`src/rtl/nco_sine.sv`:
```
// nco_sine: numerically controlled oscillator.
// A PHASE_WIDTH phase accumulator steps up or down by a zero-extended tuning
// word, with preload taking priority over enable. The top ADDR_WIDTH phase
// bits address a quarter-wave sine table that is unfolded by quadrant
// symmetry. The signed sample comes out through a 2-stage registered pipeline.
// Parameter constraints: INCR_WIDTH <= PHASE_WIDTH, 3 <= ADDR_WIDTH <= PHASE_WIDTH.
module nco_sine #(
  parameter int PHASE_WIDTH = 32,
  parameter int INCR_WIDTH  = 32,
  parameter int ADDR_WIDTH  = 8,
  parameter int DATA_WIDTH  = 16
) (
  input  logic                         clk,
  input  logic                         reset,
  input  logic                         enable,
  input  logic                         updn,
  input  logic                         preload,
  input  logic [PHASE_WIDTH-1:0]       pl_data,
  input  logic [INCR_WIDTH-1:0]        incr,
  output logic [PHASE_WIDTH-1:0]       phase,
  output logic                         wrap,
  output logic signed [DATA_WIDTH-1:0] sin_out,
  output logic                         valid
);

  // Table geometry: N full-wave points, M points per quadrant.
  localparam int N     = 1 << ADDR_WIDTH;
  localparam int M     = N / 4;
  localparam int IDX_W = ADDR_WIDTH - 2;
  // Magnitude width: the amplitude 2^(DATA_WIDTH-1)-1 fits without a sign bit.
  localparam int MAG_W = DATA_WIDTH - 1;

  localparam real HALF_PI = 1.57079632679489661923;
  localparam real AMP     = real'((longint'(1) << (DATA_WIDTH - 1)) - longint'(1));

  localparam logic [IDX_W:0] M_IDX = (IDX_W + 1)'(M);

  // Quarter-wave entry k: round(AMP * sin(pi/2 * k / M)). Evaluated on
  // constant arguments only, so it folds into a fixed table at elaboration.
  function automatic logic [MAG_W-1:0] quarter_entry(input int k);
    real x;
    x = AMP * $sin(HALF_PI * real'(k) / real'(M));
    // Casting real to an integral type rounds to nearest.
    return MAG_W'(longint'(x));
  endfunction

  // ---------------------------------------------------------------------------
  // Quarter-wave table, M+1 entries so the peak is stored explicitly.
  // ---------------------------------------------------------------------------
  logic [MAG_W-1:0] qtab [0:M];

  // NOTE: the table is a constant ROM, not state, so it is neither clocked nor reset.
  for (genvar k = 0; k <= M; k++) begin : g_qtab
    assign qtab[k] = quarter_entry(k);
  end

  // ---------------------------------------------------------------------------
  // State
  // ---------------------------------------------------------------------------
  logic [PHASE_WIDTH-1:0] phase_q, phase_d;
  logic                   wrap_q, wrap_d;
  logic [MAG_W-1:0]       mag1_q, mag1_d;
  logic                   neg1_q, neg1_d;
  logic [DATA_WIDTH-1:0]  sin_q, sin_d;
  logic                   prime_q, prime_d;
  logic                   valid_q, valid_d;

  // Accumulator arithmetic, kept one bit wider so carry/borrow is explicit.
  logic [PHASE_WIDTH-1:0] incr_ext;
  logic [PHASE_WIDTH:0]   sum_ext;
  logic [PHASE_WIDTH:0]   diff_ext;

  // Lookup decode.
  logic [ADDR_WIDTH-1:0]  addr;
  logic [1:0]             quad;
  logic [IDX_W-1:0]       idx;
  logic [IDX_W:0]         tab_idx;
  logic signed [DATA_WIDTH-1:0] mag_s;

  // Next phase and wrap: preload beats enable, enable beats hold.
  always_comb begin
    // NOTE: every always_comb output gets a default first so no path can infer a latch.
    incr_ext = PHASE_WIDTH'(incr);
    sum_ext  = {1'b0, phase_q} + {1'b0, incr_ext};
    diff_ext = {1'b0, phase_q} - {1'b0, incr_ext};
    phase_d  = phase_q;
    wrap_d   = 1'b0;
    if (preload) begin
      phase_d = pl_data;
    end else if (enable) begin
      if (updn) begin
        // Top bit of the widened difference is the borrow.
        phase_d = diff_ext[PHASE_WIDTH-1:0];
        wrap_d  = diff_ext[PHASE_WIDTH];
      end else begin
        phase_d = sum_ext[PHASE_WIDTH-1:0];
        wrap_d  = sum_ext[PHASE_WIDTH];
      end
    end
  end

  // Stage 1 input: quadrant unfold of the registered phase into a table read.
  always_comb begin
    addr    = phase_q[PHASE_WIDTH-1 -: ADDR_WIDTH];
    quad    = addr[ADDR_WIDTH-1 -: 2];
    idx     = addr[IDX_W-1:0];
    // Odd quadrants run the quarter table backwards from the peak.
    tab_idx = quad[0] ? (M_IDX - {1'b0, idx}) : {1'b0, idx};
    mag1_d  = qtab[tab_idx];
    // Second half of the wave is the negated first half.
    neg1_d  = quad[1];
  end

  // Stage 2 input: apply the sign to the registered magnitude.
  always_comb begin
    mag_s = signed'({1'b0, mag1_q});
    sin_d = neg1_q ? -mag_s : mag_s;
  end

  // Valid shift: high from the second edge after reset release.
  always_comb begin
    prime_d = 1'b1;
    valid_d = prime_q;
  end

  // All state registers, asynchronously cleared.
  always_ff @(posedge clk or negedge reset) begin
    if (!reset) begin
      phase_q <= '0;
      wrap_q  <= 1'b0;
      mag1_q  <= '0;
      neg1_q  <= 1'b0;
      sin_q   <= '0;
      prime_q <= 1'b0;
      valid_q <= 1'b0;
    end else begin
      // NOTE: non-blocking assignments so every register samples pre-edge values.
      phase_q <= phase_d;
      wrap_q  <= wrap_d;
      mag1_q  <= mag1_d;
      neg1_q  <= neg1_d;
      sin_q   <= sin_d;
      prime_q <= prime_d;
      valid_q <= valid_d;
    end
  end

  assign phase   = phase_q;
  assign wrap    = wrap_q;
  assign sin_out = signed'(sin_q);
  assign valid   = valid_q;

endmodule

```
`config.mk`:
```
export PLATFORM = asap7
export DESIGN_NAME = nco_sine
export DESIGN_NICKNAME = d
export VERILOG_FILES = /design/src/rtl/nco_sine.sv
export SDC_FILE = /design/constraint.sdc
export NUM_CORES = 1
export LEC_CHECK = 0
export BUFFER_PORTS_ARGS = -buffer_cell BUFx2_ASAP7_75t_R
export CORE_AREA = 1.5 1.5 16.4 16.6
export CORNER = BC
export CTS_CLUSTER_SIZE = 20
export DETAILED_ROUTE_END_ITERATION = 7
export DIE_AREA = 0 0 17.9 18.1
export GPL_ROUTABILITY_DRIVEN = 0
export GPL_TIMING_DRIVEN = 1
export MAX_ROUTING_LAYER = M5
export PLACE_DENSITY = 0.95
export SKIP_CTS_REPAIR_TIMING = 1
export SLEW_MARGIN = 10
export SYNTH_ARGS = -nofsm -noshare
export SYNTH_HDL_FRONTEND = slang
export SYNTH_SLANG_ARGS = --single-unit
```
`constraint.sdc`:
```
# times in ps, capacitances in fF
create_clock -name clk -period 690 [get_ports clk]
set_clock_uncertainty 10 [all_clocks]
set_input_delay 69 -clock clk [delete_from_list [all_inputs] [get_ports clk]]
set_output_delay 69 -clock clk [all_outputs]
set_load 10 [all_outputs]
```
==> results of run 1 <==
==> power groups by stage <==
stage	clock (mW)	sequential, mW	combinational, mW
after floorplan	0	0.240	0.808
after global placement	0	0.251	0.893
after detailed placement	0	0.252	0.902
after CTS	0.128	0.248	0.904
after global routing	0.132	0.252	0.939
final	0.126	0.249	0.914
==> worst reg2reg max path, stage by stage (launching register included) <==
cell and delay, ps:
DFFASRHQNx1_ASAP7_75t_R 132, INVx1_ASAP7_75t_R 96, AND2x2_ASAP7_75t_R 46, OR2x2_ASAP7_75t_R 18, MAJx2_ASAP7_75t_R 20, MAJx2_ASAP7_75t_R 19, OR3x1_ASAP7_75t_R 21, INVx1_ASAP7_75t_R 9
AOI21x1_ASAP7_75t_R 12, OR4x1_ASAP7_75t_R 28, AND4x1_ASAP7_75t_R 13
==> sequential cells by signal, summed over array words and instances (netlist names) <==
name     flops
mag1_q      15
neg1_q       1
phase       32
prime_q      1
sin_out     16
valid        1
wrap         1
==> routing by layer <==
layer	vias up	routed length [um]	GRT usage, %
M1	4496	-	-
M2	6399	1100	29.0
M3	1210	1680	25.6
M4	127	558	3.42
M5	0	130	2.83
M6	0	0	-
M7	-	0	-
==> cell type report <==
class,instances,area share (%)
clock inverters,3,0.202
repair buffers,125,6.08
inverters,115,3.36
well taps,110,2.12
tie cells,68,1.96
clock buffers,13,1.15
multi-input cells,950,68.4
flip-flops and latches,67,16.8
==> Yosys cell counts, drive strengths merged (29+ instances only) <==
cell type  instances
OA21              57
AND3              58
BUF               89
OR2               53
OR3               57
XNOR2             55
MAJ               55
INV              115
AND2              90
AO21             140
DFFASRHQN         67
OA211             37
AO32              31
NAND2             62
AO221             31
NOR2              51
XOR2              29
==> stage by stage <==
step / setup WS [ps] / instances
2_1_floorplan: 330 / 1289
6_report: 262 / 1451
5_1_grt: 251 / 1451
4_1_cts: 272 / 1451
3_5_place_dp: 276 / 1435
3_3_place_gp: 280 / 1435
==> worst paths after layout <==
path | start | end | slack [ps] | cells after the start
max in group asynchronous | reset | phase[27]$_DFFE_PN0P_ | 560 | 1
setup / recovery | phase[28]$_DFFE_PN0P_ | phase[31]$_DFFE_PN0P_ | 262 | 10
hold / removal | prime_q$_DFF_PN0_ | valid$_DFF_PN0_ | 21 | 1
min in group asynchronous | reset | phase[2]$_DFFE_PN0P_ | 41 | 1
setup reg to reg | phase[28]$_DFFE_PN0P_ | phase[31]$_DFFE_PN0P_ | 262 | 10
hold reg to reg | prime_q$_DFF_PN0_ | valid$_DFF_PN0_ | 21 | 1
==> logic make-up (layout without fill, tap and decap cells) <==
kind of cell / Yosys count / after routing / synth area share, %
fa+ha+maj: 57 / 57 / 5.42
buf+inv: 204 / 256 / 8.30
compound gates: 402 / 402 / 32.5
other cells: 1 / 68 / 0.0311
simple gates: 407 / 407 / 26.1
flops: 67 / 67 / 18.1
xor+xnor: 84 / 84 / 9.59
==> impl_summary.log, run 1 <==
INFO  metric layout.cells.most_common = AO21x1_ASAP7_75t_R
INFO  metric ys.flop_type = DFFASRHQNx1_ASAP7_75t_R
INFO  metric grt_start_max_net_pins = 73
INFO  metric layout.cell_area.non_filler = 151 um^2
INFO  metric die_w = 17.9 um
INFO  metric postSynthCellCount = 1222
INFO  metric insertion_delay = 49 ps
INFO  metric path_delay_family = flip-flops
INFO  metric mappedNetlistArea = 141 um^2
INFO  metric synth.yosys.seq_area_share = 18.1%
INFO  metric finalCritPeriodShare = 62.0%
INFO  metric clock_sink_count = 67
INFO  metric detailed_place_hpwl = 2540 um
INFO  metric die-height = 18.1 um
INFO  metric ys_async_sr_fraction = 100%
INFO  metric cts-root-buf = BUFx4_ASAP7_75t_R
INFO  metric critical_path.max_fanout = 40
INFO  metric critical_path.max_stage_delay = 132 ps
INFO  metric post_dp_cell_area = 149 um^2
INFO  metric io_count = 119
INFO  metric critPathKind = register to register
INFO  metric power-per-cell-area = 8510 nW/um^2
INFO  metric timing.final.hold_violations = 0
INFO  metric finalNetCount = 1407
INFO  metric synth_top_cell_by_area = DFFASRHQNx1_ASAP7_75t_R
INFO  metric period_needed = 428 ps
INFO  metric timing.critical_path.cells = INVx1 -> AND2x2 -> OR2x2 -> MAJx2 -> MAJx2 -> OR3x1 -> INVx1 -> AOI21x1 -> OR4x1 -> AND4x1
INFO  metric power_report.internal_total = 0.689 mW
INFO  metric detailed_route_wire_length = 3470 um
INFO  metric globalRouteTotalUtil = 16.3%
INFO  metric switching_share = 46.6%
INFO  metric drc_errors = 0
INFO  metric psw = 0.601 mW
INFO  metric post-route-util = 68.7%
INFO  metric holdCritPathClass = register to register
INFO  metric setup_crit_start_kind = register
INFO  metric worst_slew_margin_rel = 18.4%
INFO  metric effective_utilization_at_floorplan = 63.8%
INFO  metric detailed_router_iteration_count_before_antenna_repair = 4
INFO  metric std_cell_rows = 55
INFO  metric vdd_drop_max = 3.01 mV
INFO  metric hold_slack = 21.0 ps
INFO  metric timing_worst_slew_pin_value = 261 ps
INFO  metric antennaDiodeCount = 0
INFO  metric synth_area_leaders = DFFASRHQNx1_ASAP7_75t_R 18%, AO21x1_ASAP7_75t_R 8.6%, XNOR2x2_ASAP7_75t_R 6.3%
INFO  metric clock_path_buffers = 2
INFO  metric critical_path.n_buffers_inverters = 2
INFO  metric synth_to_layout_area_growth = 7.68%
INFO  metric ff_latch_area = 25.4 um^2
INFO  metric coreArea = 221 um^2
INFO  metric drive_gt1_share = 40.7%
INFO  metric setup-violations-final = 0
INFO  metric htree_levels = 3
INFO  metric final.fill_count = 1139
INFO  metric detail_routed_via_count_per_cell = 8.43
INFO  metric drt_iter0_markers = 497
INFO  metric critical_path.slowest_cell = DFFASRHQNx1_ASAP7_75t_R
INFO  metric first_pass_grt_wire_length = 5410 um
INFO  metric detail_route.wl_per_cell = 2.39 um
INFO  metric power.share.combinational = 70.9%
INFO  metric max_freq = 2.34 GHz
INFO  metric share_of_power_burned_in_the_clock_network = 9.8%
INFO  metric cts_buffers = 9
INFO  metric tritoncts_clock_tree = done
INFO  metric cts.reportedPaths.clkPinSlew = 18 ps
INFO  metric slew_violations = 0
INFO  metric port-buffer-count = 118
INFO  metric synth.avg_cell_area = 0.115 um^2
INFO  metric outcome = complete, no violations
INFO  metric multiInputGateArea = 104 um^2
INFO  metric dieArea = 324 um^2
INFO  metric grt_setup_unrepaired = false
INFO  metric synth_top_area_share = 18.1%
INFO  metric cp_data_required_time = 724 ps
INFO  metric worst_setup_path_end_kind = register
INFO  metric timing.critical_path.arrival = 462 ps
INFO  metric setup_tns_after_final_layout = 0 ps
INFO  metric mostFrequentLayoutCells = 138 x AO21x1_ASAP7_75t_R, 118 x BUFx2_ASAP7_75t_R, 111 x INVx1_ASAP7_75t_R
INFO  metric first_global_vias = 10778
INFO  metric power_leakage = 92.4 nW
INFO  metric via_count = 12232
INFO  metric detail-route-antenna-nets = 0
INFO  metric power = 1.29 mW
INFO  metric synth_seq_cells = 67
INFO  metric synth.yosys.warnings = 1
INFO  metric globalRoute.totalOverflow = 0
INFO  metric yosysUniqueCellTypes = 45
INFO  metric drv.max_cap_violation_count = 0
INFO  metric seq_power_share = 19.3%
Power figures use the tool's default switching activity.
==> run 2: changes to the inputs <==
--- a/config.mk
+++ b/config.mk
@@ -5,16 +5,17 @@
 export SDC_FILE = /design/constraint.sdc
 export NUM_CORES = 1
 export LEC_CHECK = 0
+export ABC_AREA = 1
 export BUFFER_PORTS_ARGS = -buffer_cell BUFx2_ASAP7_75t_R
-export CORE_AREA = 1.5 1.5 16.4 16.6
+export CORE_AREA = 1.5 1.5 18.3 18.5
 export CORNER = BC
 export CTS_CLUSTER_SIZE = 20
 export DETAILED_ROUTE_END_ITERATION = 7
-export DIE_AREA = 0 0 17.9 18.1
+export DIE_AREA = 0 0 19.8 20
 export GPL_ROUTABILITY_DRIVEN = 0
 export GPL_TIMING_DRIVEN = 1
 export MAX_ROUTING_LAYER = M5
-export PLACE_DENSITY = 0.95
+export PLACE_DENSITY = 0.91
 export SKIP_CTS_REPAIR_TIMING = 1
 export SLEW_MARGIN = 10
 export SYNTH_ARGS = -nofsm -noshare
==> constraint.sdc (replaced) <==
# times in ps, capacitances in fF
create_clock -name clk -period 340 [get_ports clk]
set_clock_uncertainty 10 [all_clocks]
set_input_delay 34 -clock clk [delete_from_list [all_inputs] [get_ports clk]]
set_output_delay 34 -clock clk [all_outputs]
set_load 10 [all_outputs]
==> run 2 against run 1 <==
  * Clock power grew 87%
  * Core utilization shrank 7.4 points
  * Global-route usage decreased by 1.5 points
  * Maximum frequency grew 45%
  * Non-clock buffer count up 61
  * Final cell count grew 19%
  * Die area grew 22%
  * Synthesized area is 9.9% higher
  * Via count increased by 3.0%
  * Largest cell class unchanged
==> impl_summary.log, run 2 <==
INFO  metric outcome = complete, no violations (unchanged)
INFO  metric detailed_router_iteration_count_before_antenna_repair = 4 (unchanged)
INFO  metric routedLengthm2 = 1240 um (was 1100 um)
INFO  metric period_needed = 296 ps (was 428 ps)
INFO  metric vdd_drop_max = 6.96 mV (was 3.01 mV)
INFO  metric post_dp_cell_area = 166 um^2 (was 149 um^2)
INFO  metric ys_async_sr_fraction = 100% (unchanged)
INFO  metric detail_route.wl_per_cell = 2.18 um (was 2.39 um)
INFO  metric drive_gt1_share = 27.6% (was 40.7%)
INFO  metric port-buffer-count = 118 (unchanged)
INFO  metric detail_routed_via_count_per_cell = 7.32 (was 8.43)
INFO  metric synth_top_area_share = 16.4% (was 18.1%)
INFO  metric timing.critical_path.cells = INVx1 -> FAx1 -> NOR2x1 -> OAI21x1 -> NOR2x1 -> OAI21x1 -> NAND2x1 -> INVx1 -> OAI21x1 -> XOR2x2 -> OAI21x1 (was INVx1 -> AND2x2 -> OR2x2 -> MAJx2 -> MAJx2 -> OR3x1 -> INVx1 -> AOI21x1 -> OR4x1 -> AND4x1)
INFO  metric synth_to_layout_area_growth = 11.1% (was 7.68%)
INFO  metric slew_violations = 0 (unchanged)
INFO  metric most_common_cell_in_the_synthesized_netlist = INVx1_ASAP7_75t_R (was AO21x1_ASAP7_75t_R)
INFO  metric io_count = 119 (unchanged)
INFO  metric synth.yosys.seq_area_share = 16.4% (was 18.1%)
INFO  metric power-per-cell-area = 15500 nW/um^2 (was 8510 nW/um^2)
INFO  metric critical_path.n_buffers_inverters = 2 (unchanged)
INFO  metric layout.cells.most_common = INVx1_ASAP7_75t_R (was AO21x1_ASAP7_75t_R)
INFO  metric fin_ws = 44.1 ps (was 262 ps)
INFO  metric die-height = 20 um (was 18.1 um)
INFO  metric critical_path.max_fanout = 6 (was 40)
INFO  metric effective_utilization_at_floorplan = 55.2% (was 63.8%)
INFO  metric via_count = 12594 (was 12232)
INFO  metric clock_sink_count = 67 (unchanged)
INFO  metric route.m4.wl = 527 um (was 558 um)
INFO  metric grt_start_max_net_pins = 35 (was 73)
INFO  metric synth_seq_cells = 67 (unchanged)
INFO  metric timing_worst_slew_pin_value = 136 ps (was 261 ps)
INFO  metric cts_buffers = 9 (unchanged)
INFO  metric placed_insts = 1649 (was 1435)
INFO  metric grt_setup_unrepaired = false (unchanged)
INFO  metric cp_common_cell = OAI21x1_ASAP7_75t_R
INFO  metric std_cell_rows = 62 (was 55)
INFO  metric setup-violations-final = 0 (unchanged)
INFO  metric synth.yosys.warnings = 1 (unchanged)
INFO  metric finalNetCount = 1662 (was 1407)
INFO  metric holdCritPathClass = input pin to register (was register to register)
INFO  metric finalCritPeriodShare = 87.0% (was 62.0%)
INFO  metric detail-route-antenna-nets = 0 (unchanged)
INFO  metric insertion_delay = 51 ps (was 49 ps)
INFO  metric power_leakage = 96.1 nW (was 92.4 nW)
INFO  metric setup_crit_start_kind = register (unchanged)
INFO  metric detailed_route_wire_length = 3750 um (was 3470 um)
INFO  metric mostFrequentLayoutCells = 198 x INVx1_ASAP7_75t_R, 190 x NAND2x1_ASAP7_75t_R, 179 x OAI21x1_ASAP7_75t_R (was 138 x AO21x1_ASAP7_75t_R, 118 x BUFx2_ASAP7_75t_R, 111 x INVx1_ASAP7_75t_R)
INFO  metric synth_area_leaders = DFFASRHQNx1_ASAP7_75t_R 16%, OAI21x1_ASAP7_75t_R 14%, NAND2x1_ASAP7_75t_R 11% (was DFFASRHQNx1_ASAP7_75t_R 18%, AO21x1_ASAP7_75t_R 8.6%, XNOR2x2_ASAP7_75t_R 6.3%)
INFO  metric synth_top_cell_by_area = DFFASRHQNx1_ASAP7_75t_R (unchanged)
INFO  metric critical_path.max_stage_delay = 67 ps (was 132 ps)
INFO  metric clock_path_buffers = 2 (unchanged)
INFO  metric worst_setup_path_end_kind = register (unchanged)
INFO  metric worst_slew_margin_rel = 57.4% (was 18.4%)
INFO  metric whs_path_depth = 5 (was 1)
INFO  metric flip_flop_count_of_the_largest_register_after_layout = 32 (unchanged)
INFO  metric globalRoute.totalOverflow = 0 (unchanged)
INFO  metric first_global_vias = 11362 (was 10778)
INFO  metric detailed_place_hpwl = 3150 um (was 2540 um)
INFO  metric critical_path.slowest_cell = DFFASRHQNx1_ASAP7_75t_R (unchanged)
INFO  metric register_to_register_setup_slack = 44 ps (was 262 ps)
INFO  metric timing.critical_path.depth = 11 (was 10)
INFO  metric synth_top_cells_by_count = 198 x INVx1_ASAP7_75t_R, 190 x NAND2x1_ASAP7_75t_R, 179 x OAI21x1_ASAP7_75t_R (was 138 x AO21x1_ASAP7_75t_R, 111 x INVx1_ASAP7_75t_R, 89 x AND2x2_ASAP7_75t_R)
INFO  metric coreArea = 280 um^2 (was 221 um^2)
INFO  metric yosysUniqueCellTypes = 40 (was 45)
INFO  metric path_delay_family = flip-flops (unchanged)
INFO  metric drc_errors = 0 (unchanged)
INFO  metric drv.max_cap_violation_count = 0 (unchanged)
INFO  metric post-place-ws = 50.7 ps (was 276 ps)
INFO  metric max_freq = 3.38 GHz (was 2.34 GHz)
INFO  metric cts-root-buf = BUFx4_ASAP7_75t_R (unchanged)
INFO  metric drt_iter0_markers = 224 (was 497)
INFO  metric wl_m3 = 1830 um (was 1680 um)
INFO  metric mappedNetlistArea = 155 um^2 (was 141 um^2)
INFO  metric htree_levels = 3 (unchanged)
INFO  metric tritoncts_clock_tree = done (unchanged)
INFO  metric timing.final.hold_violations = 0 (unchanged)
INFO  metric first_pass_grt_wire_length = 5820 um (was 5410 um)
INFO  metric ys.flop_type = DFFASRHQNx1_ASAP7_75t_R (unchanged)
INFO  metric critPathKind = register to register (unchanged)
INFO  metric cp_data_required_time = 366 ps (was 724 ps)
INFO  metric dieArea = 396 um^2 (was 324 um^2)
INFO  metric layout.cell_area.non_filler = 172 um^2 (was 151 um^2)
INFO  metric final-instance-count-excl-fill = 1720 (was 1451)
INFO  metric timing.critical_path.arrival = 322 ps (was 462 ps)
INFO  metric rr_worst_depth = 11 (was 10)
INFO  metric cts.reportedPaths.clkPinSlew = 21 ps (was 18 ps)
INFO  metric postSynthCellCount = 1375 (was 1222)
INFO  metric globalRouteTotalUtil = 14.8% (was 16.3%)
INFO  metric setup_tns_after_final_layout = 0 ps (unchanged)
INFO  metric antennaDiodeCount = 0 (unchanged)
INFO  metric power = 2.67 mW (was 1.29 mW)
INFO  metric synth.avg_cell_area = 0.112 um^2 (was 0.115 um^2)
INFO  metric die_w = 19.8 um (was 17.9 um)
==> run 2: cell count changes in the layout (fill, tap and decap cells not counted), sizes merged, moves of 43 or more <==
cell | before | now
OR2 | 53 | 9
AOI21 | 27 | 130
OAI21 | 25 | 179
MAJ | 55 | 12
OR3 | 57 | 1
NAND2 | 62 | 205
BUF | 138 | 196
INV | 118 | 223
AO21 | 140 | 67
NOR2 | 51 | 175
==> run 2: tightest hold or removal path, delay by kind of cell <==
kind	cells	cell delay, ps
buffers and inverters	3	35
AOI/OAI and AO/OA	2	13
==> run 2: area by class of cell <==
class	count	area, um^2
Clock buffer	10	1.15
Clock inverter	6	0.554
Fill cell	1372	108
Inverter	217	9.81
Multi-Input combinational cell	1042	115
Sequential cell	67	25.4
Tap cell	124	3.62
Tie cell	68	2.97
Timing Repair Buffer	186	13.7
==> run 2: logic make-up after synthesis <==
group           share of synthesized area [%]
compound gates                           34.2
xor+xnor                                 9.54
fa+ha+maj                                1.28
buf+inv                                  9.43
flops                                    16.4
other cells                            0.0283
simple gates                             29.1
==> run 2: through the flow <==
step	hold WS, ps	util [%]
2_1_floorplan	7.10	-
3_3_place_gp	21.0	59.3
3_5_place_dp	21.4	59.3
4_1_cts	-18.2	59.9
5_1_grt	5.97	61.3
6_report	6.64	61.3
==> run 2: power by group <==
part	internal (mW)	total (mW)	switching [mW]
clock network	0.0954	0.235	0.140
logic	0.696	1.95	1.25
registers	0.408	0.486	0.0788
total	1.20	2.67	1.47
==> run 2: final timing paths <==
kind	end	startpoint
worst max-delay path	phase[12]$_DFFE_PN0P_	phase[1]$_DFFE_PN0P_
worst min-delay path	phase[21]$_DFFE_PN0P_	pl_data[21]
worst max register to register	phase[12]$_DFFE_PN0P_	phase[1]$_DFFE_PN0P_
worst min register to register	valid$_DFF_PN0_	prime_q$_DFF_PN0_
max in group asynchronous	sin_out[12]$_DFF_PN0_	reset
min in group asynchronous	phase[13]$_DFFE_PN0P_	reset
==> run 2: metal layers <==
layer	up-vias	share of wire [%]	GRT usage [%]
M5	0	3.9	3.17
M1	4805	-	-
M4	120	14	2.83
M6	0	0	-
M2	6676	33	26.3
M7	-	0	-
M3	993	49	23.1
==> run 3: changes to the inputs <==
--- a/config.mk
+++ b/config.mk
@@ -7,15 +7,15 @@
 export LEC_CHECK = 0
 export ABC_AREA = 1
 export BUFFER_PORTS_ARGS = -buffer_cell BUFx2_ASAP7_75t_R
-export CORE_AREA = 1.5 1.5 18.3 18.5
+export CORE_AREA = 1.5 1.5 20.8 16.2
 export CORNER = BC
 export CTS_CLUSTER_SIZE = 20
 export DETAILED_ROUTE_END_ITERATION = 7
-export DIE_AREA = 0 0 19.8 20
+export DIE_AREA = 0 0 22.3 17.7
 export GPL_ROUTABILITY_DRIVEN = 0
 export GPL_TIMING_DRIVEN = 1
 export MAX_ROUTING_LAYER = M5
-export PLACE_DENSITY = 0.91
+export PLACE_DENSITY = 0.87
 export SKIP_CTS_REPAIR_TIMING = 1
 export SLEW_MARGIN = 10
 export SYNTH_ARGS = -nofsm -noshare
==> run 3 against run 2 <==
  * Sequential share of layout area barely moved
  * Design area fell by 0.22%
  * Core utilization fell by 0.32 points
  * Non-clock buffer count fell by 3
  * Largest power group unchanged
  * The run now ends with hold timing unresolved
  * Setup slack got worse by 7.0 ps
  * Sequential power rose by 0.8%
  * Via count rose by 1.3%
==> impl_summary.log, run 3 (same netlist as run 2, synthesis figures left out) <==
INFO  metric outcome = finished, violations left (was complete, no violations)
INFO  metric failing_checks = hold timing
INFO  metric critical_path.n_buffers_inverters = 1 (was 2)
INFO  metric first_pass_grt_wire_length = 5980 um (was 5820 um)
INFO  metric detailed_router_iteration_count_before_antenna_repair = 4 (unchanged)
INFO  metric antennaDiodeCount = 0 (unchanged)
INFO  metric io_count = 119 (unchanged)
INFO  metric clock_path_buffers = 2 (unchanged)
INFO  metric power = 2.68 mW (was 2.67 mW)
INFO  metric timing.final.hold_violations = 3 (was 0)
INFO  metric fin_ws = 37.1 ps (was 44.1 ps)
INFO  metric clock_sink_count = 67 (unchanged)
INFO  metric max_freq = 3.30 GHz (was 3.38 GHz)
INFO  metric power_leakage = 96.0 nW (was 96.1 nW)
INFO  metric layout.cells.most_common = INVx1_ASAP7_75t_R (unchanged)
INFO  metric timing.critical_path.cells = AND2x4 -> AO21x1 -> XOR2x2 -> NOR2x2 -> INVx1 -> OA21x2 -> AOI21x1 -> NOR2x1 (was INVx1 -> FAx1 -> NOR2x1 -> OAI21x1 -> NOR2x1 -> OAI21x1 -> NAND2x1 -> INVx1 -> OAI21x1 -> XOR2x2 -> OAI21x1)
INFO  metric effective_utilization_at_floorplan = 55.0% (was 55.2%)
INFO  metric via_count = 12757 (was 12594)
INFO  metric cts-root-buf = BUFx4_ASAP7_75t_R (unchanged)
INFO  metric groute.layer.m2.usage = 29.3% (was 26.3%)
INFO  metric drv.max_cap_violation_count = 0 (unchanged)
INFO  metric critical_path.max_fanout = 24 (was 6)
INFO  metric mostFrequentLayoutCells = 198 x INVx1_ASAP7_75t_R, 190 x NAND2x1_ASAP7_75t_R, 179 x OAI21x1_ASAP7_75t_R (unchanged)
INFO  metric setup_crit_start_kind = register (unchanged)
INFO  metric grt_start_max_net_pins = 36 (was 35)
INFO  metric std_cell_rows = 54 (was 62)
INFO  metric first_global_vias = 11177 (was 11362)
INFO  metric gr-usage-m3 = 19.9% (was 23.1%)
INFO  metric htree_levels = 3 (unchanged)
INFO  metric vdd_drop_max = 5.11 mV (was 6.96 mV)
INFO  metric globalRouteTotalUtil = 15.3% (was 14.8%)
INFO  metric path_delay_family = simple AND/OR/NAND/NOR gates (was flip-flops)
INFO  metric worst_setup_path_end_kind = register (unchanged)
INFO  metric tritoncts_clock_tree = done (unchanged)
INFO  metric finalCritPeriodShare = 89.1% (was 87.0%)
INFO  metric coreArea = 281 um^2 (was 280 um^2)
INFO  metric synth_to_layout_area_growth = 10.9% (was 11.1%)
INFO  metric gr-max-usage-layer = M2 (unchanged)
INFO  metric port-buffer-count = 118 (unchanged)
INFO  metric setup-violations-final = 0 (unchanged)
INFO  metric setup_tns_after_final_layout = 0 ps (unchanged)
INFO  metric drt_iter0_markers = 240 (was 224)
INFO  metric holdCritPathClass = input pin to asynchronous set/reset pin (was input pin to register)
INFO  metric globalRoutem4Util = 6.26% (was 2.83%)
INFO  metric detail-route-antenna-nets = 0 (unchanged)
INFO  metric critical_path.slowest_cell = DFFASRHQNx1_ASAP7_75t_R (unchanged)
INFO  metric detail_route.wl_per_cell = 2.31 um (was 2.18 um)
INFO  metric power-per-cell-area = 15600 nW/um^2 (was 15500 nW/um^2)
INFO  metric launching_point_of_the_worst_reg2reg_path = phase[25]$_DFFE_PN0P_ (was phase[1]$_DFFE_PN0P_)
INFO  metric cts.reportedPaths.clkPinSlew = 20 ps (was 21 ps)
INFO  metric placed_insts = 1631 (was 1649)
INFO  metric detailed_place_hpwl = 3300 um (was 3150 um)
INFO  metric critical_path.max_stage_delay = 67 ps (about the same)
INFO  metric die_w = 22.3 um (was 19.8 um)
INFO  metric slew_violations = 0 (unchanged)
INFO  metric timing_worst_slew_pin_value = 129 ps (was 136 ps)
INFO  metric hold_slack = -1.47 ps (was 6.64 ps)
INFO  metric detailed_route_wire_length = 3930 um (was 3750 um)
INFO  metric detail_routed_via_count_per_cell = 7.50 (was 7.32)
INFO  metric finalNetCount = 1659 (was 1662)
INFO  metric dieArea = 395 um^2 (was 396 um^2)
INFO  metric cp_data_required_time = 367 ps (was 366 ps)
INFO  metric insertion_delay = 51 ps (about the same)
INFO  metric cts_buffers = 9 (unchanged)
INFO  metric flip_flop_count_of_the_largest_register_after_layout = 32 (unchanged)
INFO  metric worst_slew_margin_rel = 59.8% (was 57.4%)
INFO  metric post-place-ws = 45.9 ps (was 50.7 ps)
INFO  metric drive_gt1_share = 27.5% (was 27.6%)
INFO  metric critical_path.startpoint = phase[25]$_DFFE_PN0P_ (was phase[1]$_DFFE_PN0P_)
INFO  metric die-height = 17.7 um (was 20 um)
INFO  metric drc_errors = 0 (unchanged)
INFO  metric final-instance-count-excl-fill = 1701 (was 1720)
INFO  metric timing.critical_path.arrival = 330 ps (was 322 ps)
INFO  metric period_needed = 303 ps (was 296 ps)
INFO  metric grt_setup_unrepaired = false (unchanged)
INFO  metric globalRoute.totalOverflow = 0 (unchanged)
INFO  metric critPathKind = register to register (unchanged)
## run 3: final cells by class
cell class | count | area (um^2)
multi-input combinational | 1042 | 115
fill | 1454 | 110
sequential | 67 | 25.4
timing repair buffer | 183 | 13.7
inverter | 217 | 9.81
tap | 108 | 3.15
tie | 68 | 2.97
clock buffer | 10 | 1.09
clock inverter | 6 | 0.773
## run 3: power breakdown
group	switching [mW]	internal, mW	total, mW
logic	1.26	0.697	1.96
clock network	0.137	0.0895	0.227
registers	0.0824	0.408	0.490
total	1.48	1.19	2.68
## run 3: metrics by stage
| step | instance area, um^2 | utilization (%) |
|---|---|---|
| detailed placement | 166 | 58.9 |
| CTS | 168 | 59.6 |
| global route | 171 | 61.0 |
| finish | 171 | 61.0 |
| floorplan | 158 | - |
| global placement | 166 | 58.9 |
## run 3: final timing paths
check	endpoint	slack, ps	cells after the start
max	mag1_q[11]$_DFF_PN0_	37	8
min	sin_out[8]$_DFF_PN0_	-1	2
max reg2reg	mag1_q[11]$_DFF_PN0_	37	8
min reg2reg	valid$_DFF_PN0_	21	1
max in group asynchronous	phase[2]$_DFFE_PN0P_	246	3
min in group clk	phase[12]$_DFFE_PN0P_	0.9	4
## run 3: metal layers
metal | up-vias | wire length (um)
M1 | 4799 | -
M5 | 0 | 118
M7 | - | 0
M6 | 0 | 0
M4 | 137 | 773
M2 | 6734 | 1400
M3 | 1087 | 1640
